## src/rtl/stable_stim_gen_pkg.sv

```systemverilog
// Shared types and LFSR step function for the stable stimulus generator.
// The LFSR is a 16-bit Galois right-shift register, x^16+x^14+x^13+x^11+1.
package stim_gen_pkg;

    typedef enum logic [1:0] {
        IDLE = 2'd0,
        RUN  = 2'd1,
        FIN  = 2'd2
    } state_t;

    localparam logic [15:0] LFSR_TAPS    = 16'hB400;
    localparam logic [15:0] DEFAULT_SEED = 16'hACE1;

    function automatic logic [15:0] lfsr_next(input logic [15:0] s);
        return s[0] ? ((s >> 1) ^ LFSR_TAPS) : (s >> 1);
    endfunction

endpackage

```

## src/rtl/stable_stim_gen_lfsr.sv

```systemverilog
// Galois LFSR state register; load and advance are commanded by the owning FSM.
// A coincident load and advance steps from the loaded value.
module lfsr_galois
    import stim_gen_pkg::*;
#(
    parameter int                LFSR_W = 16,
    parameter logic [LFSR_W-1:0] SEED   = DEFAULT_SEED
) (
    input  logic              clk,
    input  logic              rst,
    input  logic              load,
    input  logic [LFSR_W-1:0] load_val,
    input  logic              adv,
    output logic [LFSR_W-1:0] state
);

    logic [LFSR_W-1:0] base;

    assign base = load ? load_val : state;

    always_ff @(posedge clk) begin
        if (rst) begin
            state <= SEED;
        end else if (adv) begin
            state <= LFSR_W'(lfsr_next(16'(base)));
        end else if (load) begin
            state <= load_val;
        end
    end

endmodule

```

## src/rtl/stable_stim_gen.sv

```systemverilog
// Random stimulus driver: emits N LFSR samples, each held H clocks, with
// registered valid/changed flags so downstream $stable/$rose/$fell checkers have a reference.
module stable_stim_gen
    import stim_gen_pkg::*;
#(
    parameter int                WIDTH  = 1,
    parameter int                LFSR_W = 16,
    parameter logic [LFSR_W-1:0] SEED   = 16'hACE1,
    parameter int                CNT_W  = 8
) (
    input  logic              clk,
    input  logic              rst,
    input  logic              start,
    input  logic              seed_load,
    input  logic [LFSR_W-1:0] seed,
    input  logic [CNT_W-1:0]  num_samples,
    input  logic [CNT_W-1:0]  hold_cycles,
    input  logic              pause,
    output logic [WIDTH-1:0]  a_out,
    output logic              a_valid,
    output logic              a_changed,
    output logic [CNT_W-1:0]  sample_idx,
    output logic              busy,
    output logic              done
);

    state_t state, state_d;

    logic [LFSR_W-1:0] lfsr_q, load_val, base, nxt;
    logic              lfsr_load, lfsr_adv;
    logic              start_run, step, last_sample;

    logic [CNT_W-1:0]  n_lat, h_lat, hold_cnt, h_eff;
    logic [CNT_W-1:0]  n_d, h_d, hold_d, idx_d;
    logic [WIDTH-1:0]  a_out_d;
    logic              a_valid_d, done_d;

    assign load_val    = (seed == '0) ? SEED : seed;
    // Mirrors the sub-module's load-then-advance so a_out sees the same next value.
    assign base        = lfsr_load ? load_val : lfsr_q;
    assign nxt         = LFSR_W'(lfsr_next(16'(base)));
    assign h_eff       = (hold_cycles == '0) ? CNT_W'(1) : hold_cycles;
    assign last_sample = (sample_idx == n_lat - CNT_W'(1));

    lfsr_galois #(
        .LFSR_W (LFSR_W),
        .SEED   (SEED)
    ) u_lfsr (
        .clk      (clk),
        .rst      (rst),
        .load     (lfsr_load),
        .load_val (load_val),
        .adv      (lfsr_adv),
        .state    (lfsr_q)
    );

    always_ff @(posedge clk) begin
        if (rst) begin
            state <= IDLE;
        end else begin
            state <= state_d;
        end
    end

    always_comb begin
        state_d = state;
        case (state)
            IDLE: if (start) state_d = (num_samples == '0) ? FIN : RUN;
            RUN:  if (!pause && hold_cnt == '0 && last_sample) state_d = FIN;
            FIN:  state_d = IDLE;
            default: state_d = IDLE;
        endcase
    end

    always_comb begin
        lfsr_load = (state == IDLE) && seed_load;
        start_run = (state == IDLE) && start && (num_samples != '0);
        step      = (state == RUN) && !pause && (hold_cnt == '0) && !last_sample;
        lfsr_adv  = start_run || step;
        busy      = (state != IDLE);
    end

    always_comb begin
        a_out_d   = a_out;
        a_valid_d = a_valid;
        idx_d     = sample_idx;
        hold_d    = hold_cnt;
        n_d       = n_lat;
        h_d       = h_lat;
        done_d    = (state_d == FIN);
        if (state == IDLE && start) begin
            n_d = num_samples;
            h_d = h_eff;
        end
        if (start_run) begin
            a_out_d   = nxt[WIDTH-1:0];
            a_valid_d = 1'b1;
            idx_d     = '0;
            hold_d    = h_eff - CNT_W'(1);
        end else if (state == RUN && !pause) begin
            if (hold_cnt != '0) begin
                hold_d = hold_cnt - CNT_W'(1);
            end else if (!last_sample) begin
                a_out_d = nxt[WIDTH-1:0];
                idx_d   = sample_idx + CNT_W'(1);
                hold_d  = h_lat - CNT_W'(1);
            end else begin
                a_valid_d = 1'b0;
            end
        end
    end

    always_ff @(posedge clk) begin
        if (rst) begin
            a_out      <= '0;
            a_valid    <= 1'b0;
            a_changed  <= 1'b0;
            sample_idx <= '0;
            done       <= 1'b0;
            hold_cnt   <= '0;
            n_lat      <= '0;
            h_lat      <= '0;
        end else begin
            a_out      <= a_out_d;
            a_valid    <= a_valid_d;
            a_changed  <= (a_out_d != a_out) && a_valid_d;
            sample_idx <= idx_d;
            done       <= done_d;
            hold_cnt   <= hold_d;
            n_lat      <= n_d;
            h_lat      <= h_d;
        end
    end

endmodule

```

## config.mk

```make
export PLATFORM = asap7
export DESIGN_NAME = stable_stim_gen
export DESIGN_NICKNAME = d
export VERILOG_FILES = /design/src/rtl/stable_stim_gen_pkg.sv /design/src/rtl/stable_stim_gen_lfsr.sv /design/src/rtl/stable_stim_gen.sv
export SDC_FILE = /design/constraint.sdc
export NUM_CORES = 1
export LEC_CHECK = 0
export BUFFER_PORTS_ARGS = -buffer_cell BUFx4_ASAP7_75t_R
export CORE_ASPECT_RATIO = 0.8
export CORE_UTILIZATION = 32
export CORNER = WC
export DETAILED_ROUTE_END_ITERATION = 10
export PLACE_DENSITY = 0.5
export SLEW_MARGIN = 15
export SYNTH_ARGS = -nofsm -noshare
export SYNTH_HDL_FRONTEND = slang
export SYNTH_SLANG_ARGS = --single-unit
```

## constraint.sdc

```tcl
# times in ps, capacitances in fF
create_clock -name clk -period 690 [get_ports clk]
set_input_delay 103.5 -clock clk [delete_from_list [all_inputs] [get_ports clk]]
set_output_delay 103.5 -clock clk [all_outputs]
set_load 1 [all_outputs]
```

==> results.txt, run 1 <==
Netlist cell types: 37
Resize count post-CTS: 0
Synth Instances: 400
Post-Syn Area: 50.0 um^2
share of cells above drive strength 1: 40.7%
vias in the first global route: 3,125
Seq cells post-synth: 53
CTS tree: done
fmax: 1.69 GHz
Post-route DRC: 0
worst hold path class: input port to register
most common cell in the netlist: DFFHQNx1
Crit path top cell by count: AO32x1
CTS Hold Buffers Added: 0
top post-synthesis cells by area: DFFHQNx1, OA211x2, BUFx2
DIE AREA: 210 um^2
Final Hold Violating Endpoints: 0
overall power: 188 uW
WP data arrival: 662 ps
largest family of logic cells by synthesized area: compound AO/OA/AOI/OAI gates
port bufs: 49
FF-to-FF End: hold_cnt[2]$_SDFFE_PP0P_
initial cell density of the core: 32.4%
CTS Buf Count: 5
Post-synth ARST share: 0%
startpoint class of the critical path: register
setup_tns: 0 ps
area delta synth->final: 7.97%
final core utilization: 35.0%
Worst Hold Endpoint: state[0]$_SDFF_PP0_
Syn Nets: 437
post-synth top area cell: DFFHQNx1
R2R Path Start: n_lat[3]$_SDFFE_PP0P_
Final period util: 85.8%
R2R setup slack: 98 ps
synthesized area per cell: 0.125 um^2
Crit. End Element: register
CP Max Fanout: 16
fill count: 744
simple-gate area share of the yosys netlist: 24.1%
slowest stage delay, CP: 136 ps
ys flop type: DFFHQNx1
via count: 3,464
Max-slew headroom: 29.7%
fin. max-slew vios: 0
clock skew: 6.97 ps
final wirelength: 999 um
First-pass DRT Iterations: 3
hold path depth: 2
clock sink total: 53
first-pass GRT wire length: 1590 um
final instance area: 53.9 um^2
commonest cells in the netlist: DFFHQNx1, INVx1, OA211x2, BUFx2, AO21x1
Post-CTS Setup Repair Bufs: 0
P_leak: 627 nW
largest net degree at the start of global routing: 24
Ys Warns: 1
row count: 41
critical path class: register to register
status: finished clean
GRT Resource Usage Total: 5.74%
GRT Residual Overflow: 0
complex-gate fraction of the synthesized area: 25.4%
CORE AREA: 154 um^2
Ports: 50
setup repair after global routing missed its margin: false
Worst Path Required: 760 ps
Die W: 16.0 um
Clock Latency Late Sink: 88 ps
sequential fraction of the synthesis area: 30.9%
# nets final: 446
clk slew on worst S/H paths: 49 ps
Root Driver: BUFx4
diodes inserted: 0
Max VDD drop: 1.07 mV
adder-cell share of the synthesized area: 0%
max_cap viols: 0
WL per Instance: 2.03 um
Worst Reg-to-Reg Cells: 7
clock buffer depth: 2
DR iter-0 viols: 129
Synth top area share: 30.9%
Die H: 13.2 um
worst-margin pin slew: 225 ps
Area after DPL: 52.8 um^2
RePlAce Congestion: 0.553
via/cell ratio: 7.04
CP max stage cell: AO32x1
startpoint of the worst hold path: rst
Setup Viol. Count Final: 0
PD cells: 3480 nW/um^2
H-tree lvl count: 2
minimum clock period: 592 ps
Post-DRT Antenna Nets: 0
XOR/XNOR share of the synthesized area: 6.13%
worst path cell trace: AND4x2 -> AND4x1 -> AO21x1 -> AO32x1 -> AO32x1 -> AND2x2 -> OA21x2
DPL Wire Length: 750 um
[where the power goes]
part | switching (mW) | internal [mW] | total, mW
clock network | 0.0251 | 0.0165 | 0.0416
logic | 0.0268 | 0.0332 | 0.0604
registers | 0.00563 | 0.0802 | 0.0859
total | 0.0574 | 0.130 | 0.188
[flip-flops by register name (all words and copies together) (netlist names)]
signal / cells
a_changed: 1
hold_cnt: 8
n_lat: 8
a_out: 1
a_valid: 1
h_lat: 8
sample_idx: 8
state: 2
u_lfsr.state: 16
[critical path: cells and delay by family, from the launching register on]
kind,cells,cell delay [ps]
compound gates,4,262
simple gates,3,197
flops,1,110
[per-stage QoR]
step                      std cells  hold WS, ps  worst slack, ps
after floorplan                 400         86.1              176
after global placement          484         91.8              110
after detailed placement        484         91.3              103
after CTS                       492         61.4             96.2
after global routing            492         63.8             72.5
final                           492         61.3             98.1
[routing by layer]
metal / share of wire [%] / vias to the layer above / wire length (um) / global-route usage (%)
M1: - / 1388 / - / -
M2: 50 / 1901 / 504 / 15.7
M3: 41 / 146 / 414 / 9.49
M4: 5.9 / 29 / 59 / 1.84
M5: 2.1 / 0 / 21 / 1.19
M6: 0 / 0 / 0 / 0
M7: 0 / - / 0 / 0
[cell usage in the layout, fill, tap and decap left out, drive strengths merged, types with 3 or more instances in the layout]
cell type / n
OR5: 6
OA22: 6
BUF: 60
AOI21: 9
OR4: 8
OR3: 10
AND5: 6
NAND2: 24
OR2: 14
NOR2: 20
XNOR2: 13
OA211: 39
AO211: 3
XOR2: 6
OA21: 8
AO21: 27
INV: 43
OAI21: 4
AND3: 18
AND2: 11
AND4: 7
DFFHQN: 53
OAI22: 4
[cell type report]
type                    instances  area (um^2)  share of cell area (%)
clock inverters                 2        0.394                   0.730
flip-flops and latches         53         15.5                    28.6
clock buffers                   6        0.714                    1.32
multi-input cells             253         27.8                    51.5
repair buffers                 54         5.38                    9.97
inverters                      42         1.84                    3.41
well taps                      82         2.39                    4.43
[cells by family (layout without fill, tap and decap cells)]
| group | Yosys count | count (layout) |
|---|---|---|
| buf+inv | 94 | 104 |
| simple gates | 127 | 127 |
| xor+xnor | 19 | 19 |
| compound gates | 107 | 107 |
| flops | 53 | 53 |
[how the worst max path moves through the flow]
| stage | endpoint | from | cells after the start |
|---|---|---|---|
| 6_report | hold_cnt[2]$_SDFFE_PP0P_ | n_lat[3]$_SDFFE_PP0P_ | 7 |
| 4_1_cts | hold_cnt[2]$_SDFFE_PP0P_ | n_lat[3]$_SDFFE_PP0P_ | 7 |
| 3_3_place_gp | u_lfsr.state[13]$_SDFF_PP1_ | start | 6 |
| 5_1_grt | hold_cnt[1]$_SDFFE_PP0P_ | n_lat[3]$_SDFFE_PP0P_ | 7 |
| 3_5_place_dp | hold_cnt[2]$_SDFFE_PP0P_ | n_lat[3]$_SDFFE_PP0P_ | 7 |
| 2_1_floorplan | hold_cnt[7]$_SDFFE_PP0P_ | num_samples[7] | 8 |
No activity file was read; power rests on OpenSTA's default activity.
==> run 2, diff against run 1 <==
PLACE_DENSITY = not set   (was 0.5)
==> run 2 against run 1 <==
  * Sequential power about the same
  * Final area fell by 0.54%
  * Via count down 0.72%
  * Sequential share of layout area rose by 0.16 points
  * Critical path depth grew 1
  * Highest routed layer unchanged
  * Global-route usage fell by 0.27 points
  * Maximum frequency up 0.95%
  * Largest cell class unchanged
  * Worst setup slack improved by 5.5 ps
  * Wire length fell by 6.3%
==> results.txt, run 2 (same netlist as run 1, synthesis figures left out) <==
CTS Hold Buffers Added: 0 (unchanged)
Clock Latency Late Sink: 87 ps (about the same)
final wirelength: 936 um (-6.3%)
port bufs: 49 (unchanged)
Post-CTS Setup Repair Bufs: 0 (unchanged)
fmax: 1.71 GHz (+0.95%)
Die W: 16.0 um (unchanged)
setup repair after global routing missed its margin: false
RePlAce Congestion: 0.551 (-0.20%)
P_leak: 624 nW (-0.49%)
largest net degree at the start of global routing: 31 (+29%)
GRT Residual Overflow: 0 (unchanged)
DPL Wire Length: 717 um (-4.5%)
clock sink total: 53 (unchanged)
commonest non-fill, non-tap cells in the layout: BUFx4, DFFHQNx1, INVx1, OA211x2, AO21x1
worst path cell trace: AND4x2 -> AND4x1 -> AO21x1 -> AO32x1 -> AO32x1 -> BUFx2 -> AOI21x1 -> OA21x2
Die H: 13.2 um (unchanged)
Worst Hold Endpoint: state[0]$_SDFF_PP0_
initial cell density of the core: 32.4% (unchanged)
Max VDD drop: 1.04 mV (-2.4%)
Most flops, register: u_lfsr.state
Crit. End Element: register
DR iter-0 viols: 122 (-5.4%)
routed length on M4: 76 um (+29%)
hold path depth: 2 (unchanged)
first-pass GRT wire length: 1550 um (-3.0%)
setup_tns: 0 ps (unchanged)
wire length on M3: 369 um (-11%)
area delta synth->final: 7.38%
via count: 3,439 (-0.72%)
H-tree lvl count: 2 (unchanged)
Post-route DRC: 0 (unchanged)
CP max stage cell: AO32x1
Root Driver: BUFx4
R2R setup slack: 104 ps (+6 ps)
Final period util: 85.0% (-0.80 points)
CTS tree: done
via/cell ratio: 6.98 (-0.92%)
GRT Resource Usage Total: 5.47% (-0.27 points)
clock skew: 6.84 ps (-0.124 ps)
PD cells: 3400 nW/um^2 (-2.4%)
most common cell after layout, fill and taps aside: BUFx4
fin. max-slew vios: 0 (unchanged)
Crit path top cell by count: AO32x1
share of cells above drive strength 1: 40.9% (+0.14 points)
WL per Instance: 1.90 um (-6.5%)
Worst Path Required: 779 ps (+19 ps)
vias in the first global route: 3,105 (-0.64%)
CTS Buf Count: 5 (unchanged)
Largest register FFs: 16 (unchanged)
CORE AREA: 154 um^2 (unchanged)
worst hold path class: input port to register
R2R Path Start: n_lat[3]$_SDFFE_PP0P_
max_cap viols: 0 (unchanged)
DIE AREA: 210 um^2 (unchanged)
row count: 41 (unchanged)
DRT M2 WL: 473 um (-6.2%)
Max-slew headroom: 39.6% (+9.8 points)
diodes inserted: 0 (unchanged)
minimum clock period: 586 ps (-5.54 ps)
startpoint class of the critical path: register
critical path class: register to register
clk slew on worst S/H paths: 44 ps (-5 ps)
Worst Reg-to-Reg Cells: 8 (+1)
Setup Viol. Count Final: 0 (unchanged)
CP Max Fanout: 16 (unchanged)
status: finished clean
Resize count post-CTS: 0 (unchanged)
startpoint of the worst hold path: rst
Post-DRT Antenna Nets: 0 (unchanged)
WP data arrival: 675 ps (+13 ps)
worst-margin pin slew: 193 ps (-31.4 ps)
FF-to-FF End: hold_cnt[1]$_SDFFE_PP0P_
Worst Hold Slack: 61.2 ps (-0.126 ps)
Ports: 50 (unchanged)
First-pass DRT Iterations: 3 (unchanged)
clock buffer depth: 2 (unchanged)
slowest stage delay, CP: 131 ps (-5 ps)
# nets final: 447 (+0.22%)
Final Hold Violating Endpoints: 0 (unchanged)
==> run 2: worst max path at each step <==
stage	startpoint	to	slack [ps]	depth (start not counted)
global route	n_lat[3]$_SDFFE_PP0P_	hold_cnt[1]$_SDFFE_PP0P_	76	8
detailed placement	num_samples[7]	hold_cnt[7]$_SDFFE_PP0P_	105	8
global placement	num_samples[7]	hold_cnt[7]$_SDFFE_PP0P_	111	8
floorplan	num_samples[7]	hold_cnt[7]$_SDFFE_PP0P_	176	8
finish	n_lat[3]$_SDFFE_PP0P_	hold_cnt[1]$_SDFFE_PP0P_	104	8
CTS	n_lat[3]$_SDFFE_PP0P_	hold_cnt[1]$_SDFFE_PP0P_	100	8
==> run 2: layout make-up <==
class	count	area, um^2
clock buffers	6	0.583
clock inverters	2	0.175
fillers	753	101
inverters	42	1.84
multi-input cells	253	27.8
flip-flops and latches	53	15.5
well taps	82	2.39
repair buffers	55	5.44
==> run 2: per-stage QoR <==
stage | std cells | power, mW | cell area [um^2] | worst slack [ps] | utilization, %
after floorplan | 400 | 0.146 | 50.0 | 176 | -
after global placement | 485 | 0.149 | 52.9 | 111 | 34.3
after detailed placement | 485 | 0.149 | 52.9 | 105 | 34.3
after CTS | 493 | 0.183 | 53.7 | 100 | 34.8
after global routing | 493 | 0.189 | 53.7 | 75.7 | 34.8
final | 493 | 0.182 | 53.7 | 104 | 34.8
==> run 2: critical path, delay by kind of cell, from the launching register on <==
family,cells,cell delay [ps]
buffers and inverters,1,64
AO/OA/AOI/OAI,5,278
flip-flops,1,108
AND/OR/NAND/NOR,2,134
==> run 2: routing by layer <==
layer / vias to the layer above / GRT usage, % / share of wire, %
M2: 1857 / 15.5 / 51
M5: 0 / 0.962 / 1.7
M7: - / 0 / 0
M6: 0 / 0 / 0
M3: 170 / 8.59 / 39
M4: 22 / 1.97 / 8.1
M1: 1390 / - / -
==> run 2: where the power goes <==
part	switching (mW)	internal [mW]	leakage, nW
clock	0.0237	0.0127	12.0
sequential	0.00563	0.0802	151
combinational	0.0265	0.0332	461
total	0.0558	0.126	624
==> run 3, diff against run 2 <==
ABC_AREA = 1   (was not set)
clock period = 600 ps   (was 690 ps; I/O delays follow)
==> run 3 against run 2 <==
  * Via count down 5.8%
  * First-iteration DRC count down 71%
  * Combinational power up 16%
  * Utilization up 2.9 points
  * Wire length down 5.2%
  * Sequential power up 12%
  * Largest cell class unchanged
  * Critical path depth up 2
  * Cell count up 3.7%
==> results.txt, run 3 <==
fin. max-slew vios: 0 (unchanged)
setup_tns: 0 ps (unchanged)
WL per Instance: 1.74 um (-8.6%)
clock sink total: 53 (unchanged)
final wirelength: 887 um (-5.2%)
post-synth top area cell: DFFHQNx1
minimum clock period: 562 ps (-24.2 ps)
Die W: 15.6 um (-2.1%)
max_cap viols: 0 (unchanged)
row count: 40 (-2.4%)
CTS Hold Buffers Added: 0 (unchanged)
via/cell ratio: 6.34 (-9.1%)
largest family of logic cells by synthesized area: compound AO/OA/AOI/OAI gates
wire length on M3: 382 um (+3.5%)
share of cells above drive strength 1: 33.2% (-7.7 points)
Die H: 12.9 um (-2.0%)
setup ws final: 37.9 ps (-65.8 ps)
worst hold path class: input port to register
Synth top area share: 32.4% (+1.5 points)
adder-cell share of the synthesized area: 0% (unchanged)
most common cell in the netlist: DFFHQNx1
status: finished clean
Max-slew headroom: 38.4% (-1.2 points)
worst-margin pin slew: 197 ps (+3.84 ps)
complex-gate fraction of the synthesized area: 30.0% (+4.6 points)
Post-DRT Antenna Nets: 0 (unchanged)
Setup Viol. Count Final: 0 (unchanged)
Final Hold Violating Endpoints: 0 (unchanged)
initial cell density of the core: 32.4% (about the same)
Synth Instances: 387 (-3.3%)
CTS Buf Count: 5 (unchanged)
fmax: 1.78 GHz (+4.3%)
DPL Wire Length: 693 um (-3.3%)
simple-gate area share of the yosys netlist: 23.9% (-0.17 points)
clk slew on worst S/H paths: 46 ps (+2 ps)
commonest non-fill, non-tap cells in the layout: BUFx4, DFFHQNx1, INVx1, NOR2x1, AO21x1
setup repair after global routing missed its margin: false
WP data arrival: 632 ps (-43 ps)
Syn Nets: 424 (-3.0%)
via count: 3,241 (-5.8%)
Ys Warns: 1 (unchanged)
startpoint class of the critical path: register
Netlist cell types: 33 (-11%)
Root Driver: BUFx4
vias in the first global route: 3,136 (+1.0%)
pre-CTS WS: 24.9 ps (-79.8 ps)
Area after DPL: 53.9 um^2 (+1.8%)
area delta synth->final: 16.2%
sequential fraction of the synthesis area: 32.4% (+1.5 points)
Post-route DRC: 0 (unchanged)
Final period util: 93.7% (+8.7 points)
port bufs: 49 (unchanged)
CP max stage cell: DFFHQNx1
Post-Syn Area: 47.6 um^2 (-4.7%)
final instance area: 55.3 um^2 (+3.1%)
Worst Hold Slack: 44.4 ps (-16.8 ps)
Crit. End Element: register
Ports: 50 (unchanged)
placed cell count: 503 (+3.7%)
CTS tree: done
XOR/XNOR share of the synthesized area: 5.08% (-1.0 points)
GRT Residual Overflow: 0 (unchanged)
P_leak: 640 nW (+2.6%)
largest net degree at the start of global routing: 28 (-9.7%)
Layout Cells excl Fill: 511 (+3.7%)
overall power: 233 uW (+28%)
RePlAce Congestion: 0.523 (-5.2%)
ys flop type: DFFHQNx1
Post-CTS Setup Repair Bufs: 0 (unchanged)
Top Layer Used: M5
# nets final: 467 (+4.5%)
first-pass GRT wire length: 1460 um (-5.9%)
most common cell after layout, fill and taps aside: BUFx4
top post-synthesis cells by area: DFFHQNx1, NOR2x1, AOI21x1
First-pass DRT Iterations: 5 (+2)
clock skew: 7.22 ps (+0.375 ps)
clock buffer depth: 2 (unchanged)
Post-synth ARST share: 0% (unchanged)
diodes inserted: 0 (unchanged)
DRT M2 WL: 415 um (-12%)
commonest cells in the netlist: DFFHQNx1, INVx1, NOR2x1, AO21x1, NAND2x1
worst path cell trace: NAND2x2 -> NOR2x2 -> XOR2x2 -> XOR2x2 -> NAND3x1 -> OAI21x1 -> NAND2x2 -> INVx3 -> NOR2x1 -> OR3x1
Seq cells post-synth: 53 (unchanged)
final core utilization: 37.6% (+2.9 points)
PD cells: 4210 nW/um^2 (+24%)
slowest stage delay, CP: 109 ps (-22 ps)
Max VDD drop: 1.39 mV (+34%)
Most flops, register: u_lfsr.state
synthesized area per cell: 0.123 um^2 (-1.5%)
DIE AREA: 202 um^2 (-4.0%)
CORE AREA: 147 um^2 (-4.7%)
CP Max Fanout: 22 (+6)
H-tree lvl count: 2 (unchanged)
critical path class: register to register
Worst Path Required: 670 ps (-109 ps)
Largest register FFs: 16 (unchanged)
Clock Latency Late Sink: 89 ps (+2 ps)
DR iter-0 viols: 35 (-71%)
routed length on M4: 62 um (-18%)
GRT Resource Usage Total: 5.63% (+0.15 points)
[run 3: cell count changes after synthesis, sizes merged, moves of 12 or more]
cell / before / now
AND3: 18 / 6
AOI21: 9 / 28
BUF: 52 / 23
NOR2: 20 / 41
OA21: 8 / 28
OA211: 39 / 7
OAI21: 4 / 24
OR2: 14 / 1
XNOR2: 13 / 1
[run 3: worst max-delay path: cells and delay by family, from the launching register on]
family / cells / cell delay [ps]
buffers and inverters: 1 / 64
AND/OR/NAND/NOR: 6 / 242
flip-flops: 1 / 109
AO/OA/AOI/OAI: 1 / 30
XOR/XNOR: 2 / 94
[run 3: path summary, 6_finish.rpt]
kind	startpoint	slack (ps)	to	depth (start not counted)
max	n_lat[1]$_SDFFE_PP0P_	38	u_lfsr.state[13]$_SDFF_PP1_	10
max reg2reg	n_lat[1]$_SDFFE_PP0P_	38	u_lfsr.state[13]$_SDFF_PP1_	10
min reg2reg	h_lat[7]$_SDFFE_PP0P_	77	h_lat[7]$_SDFFE_PP0P_	1
min	rst	44	state[0]$_SDFF_PP0_	2
[run 3: where the power goes]
group | leakage [nW] | internal (mW) | switching, mW | total, mW
combinational | 461 | 0.0332 | 0.0361 | 0.0697
sequential | 150 | 0.0916 | 0.00464 | 0.0964
clock | 29.0 | 0.0392 | 0.0276 | 0.0668
total | 640 | 0.164 | 0.0683 | 0.233
[run 3: metal layers]
layer | up-vias | GRT usage [%]
M1 | 1354 | -
M2 | 1746 | 14.1
M3 | 114 | 9.77
M4 | 27 | 1.85
M5 | 0 | 1.97
M6 | 0 | 0
M7 | - | 0
[run 3: cell type report]
class                           count  area [um^2]
Inverter                           49         2.25
Timing Repair Buffer               59         5.74
Multi-Input combinational cell    262         28.1
Tap cell                           80         2.33
Sequential cell                    53         15.5
Fill cell                         755         91.6
Clock buffer                        8         1.46
[run 3: repair_timing]
item                                    4_1_cts  5_1_grt
resized for setup                             0        1
endpoints found under the setup margin        0        1
hold endpoints to repair                      0        0
[run 3: logic make-up after synthesis]
group	count (synthesis)
compound gates	132
simple gates	115
flops	53
buf+inv	72
xor+xnor	15
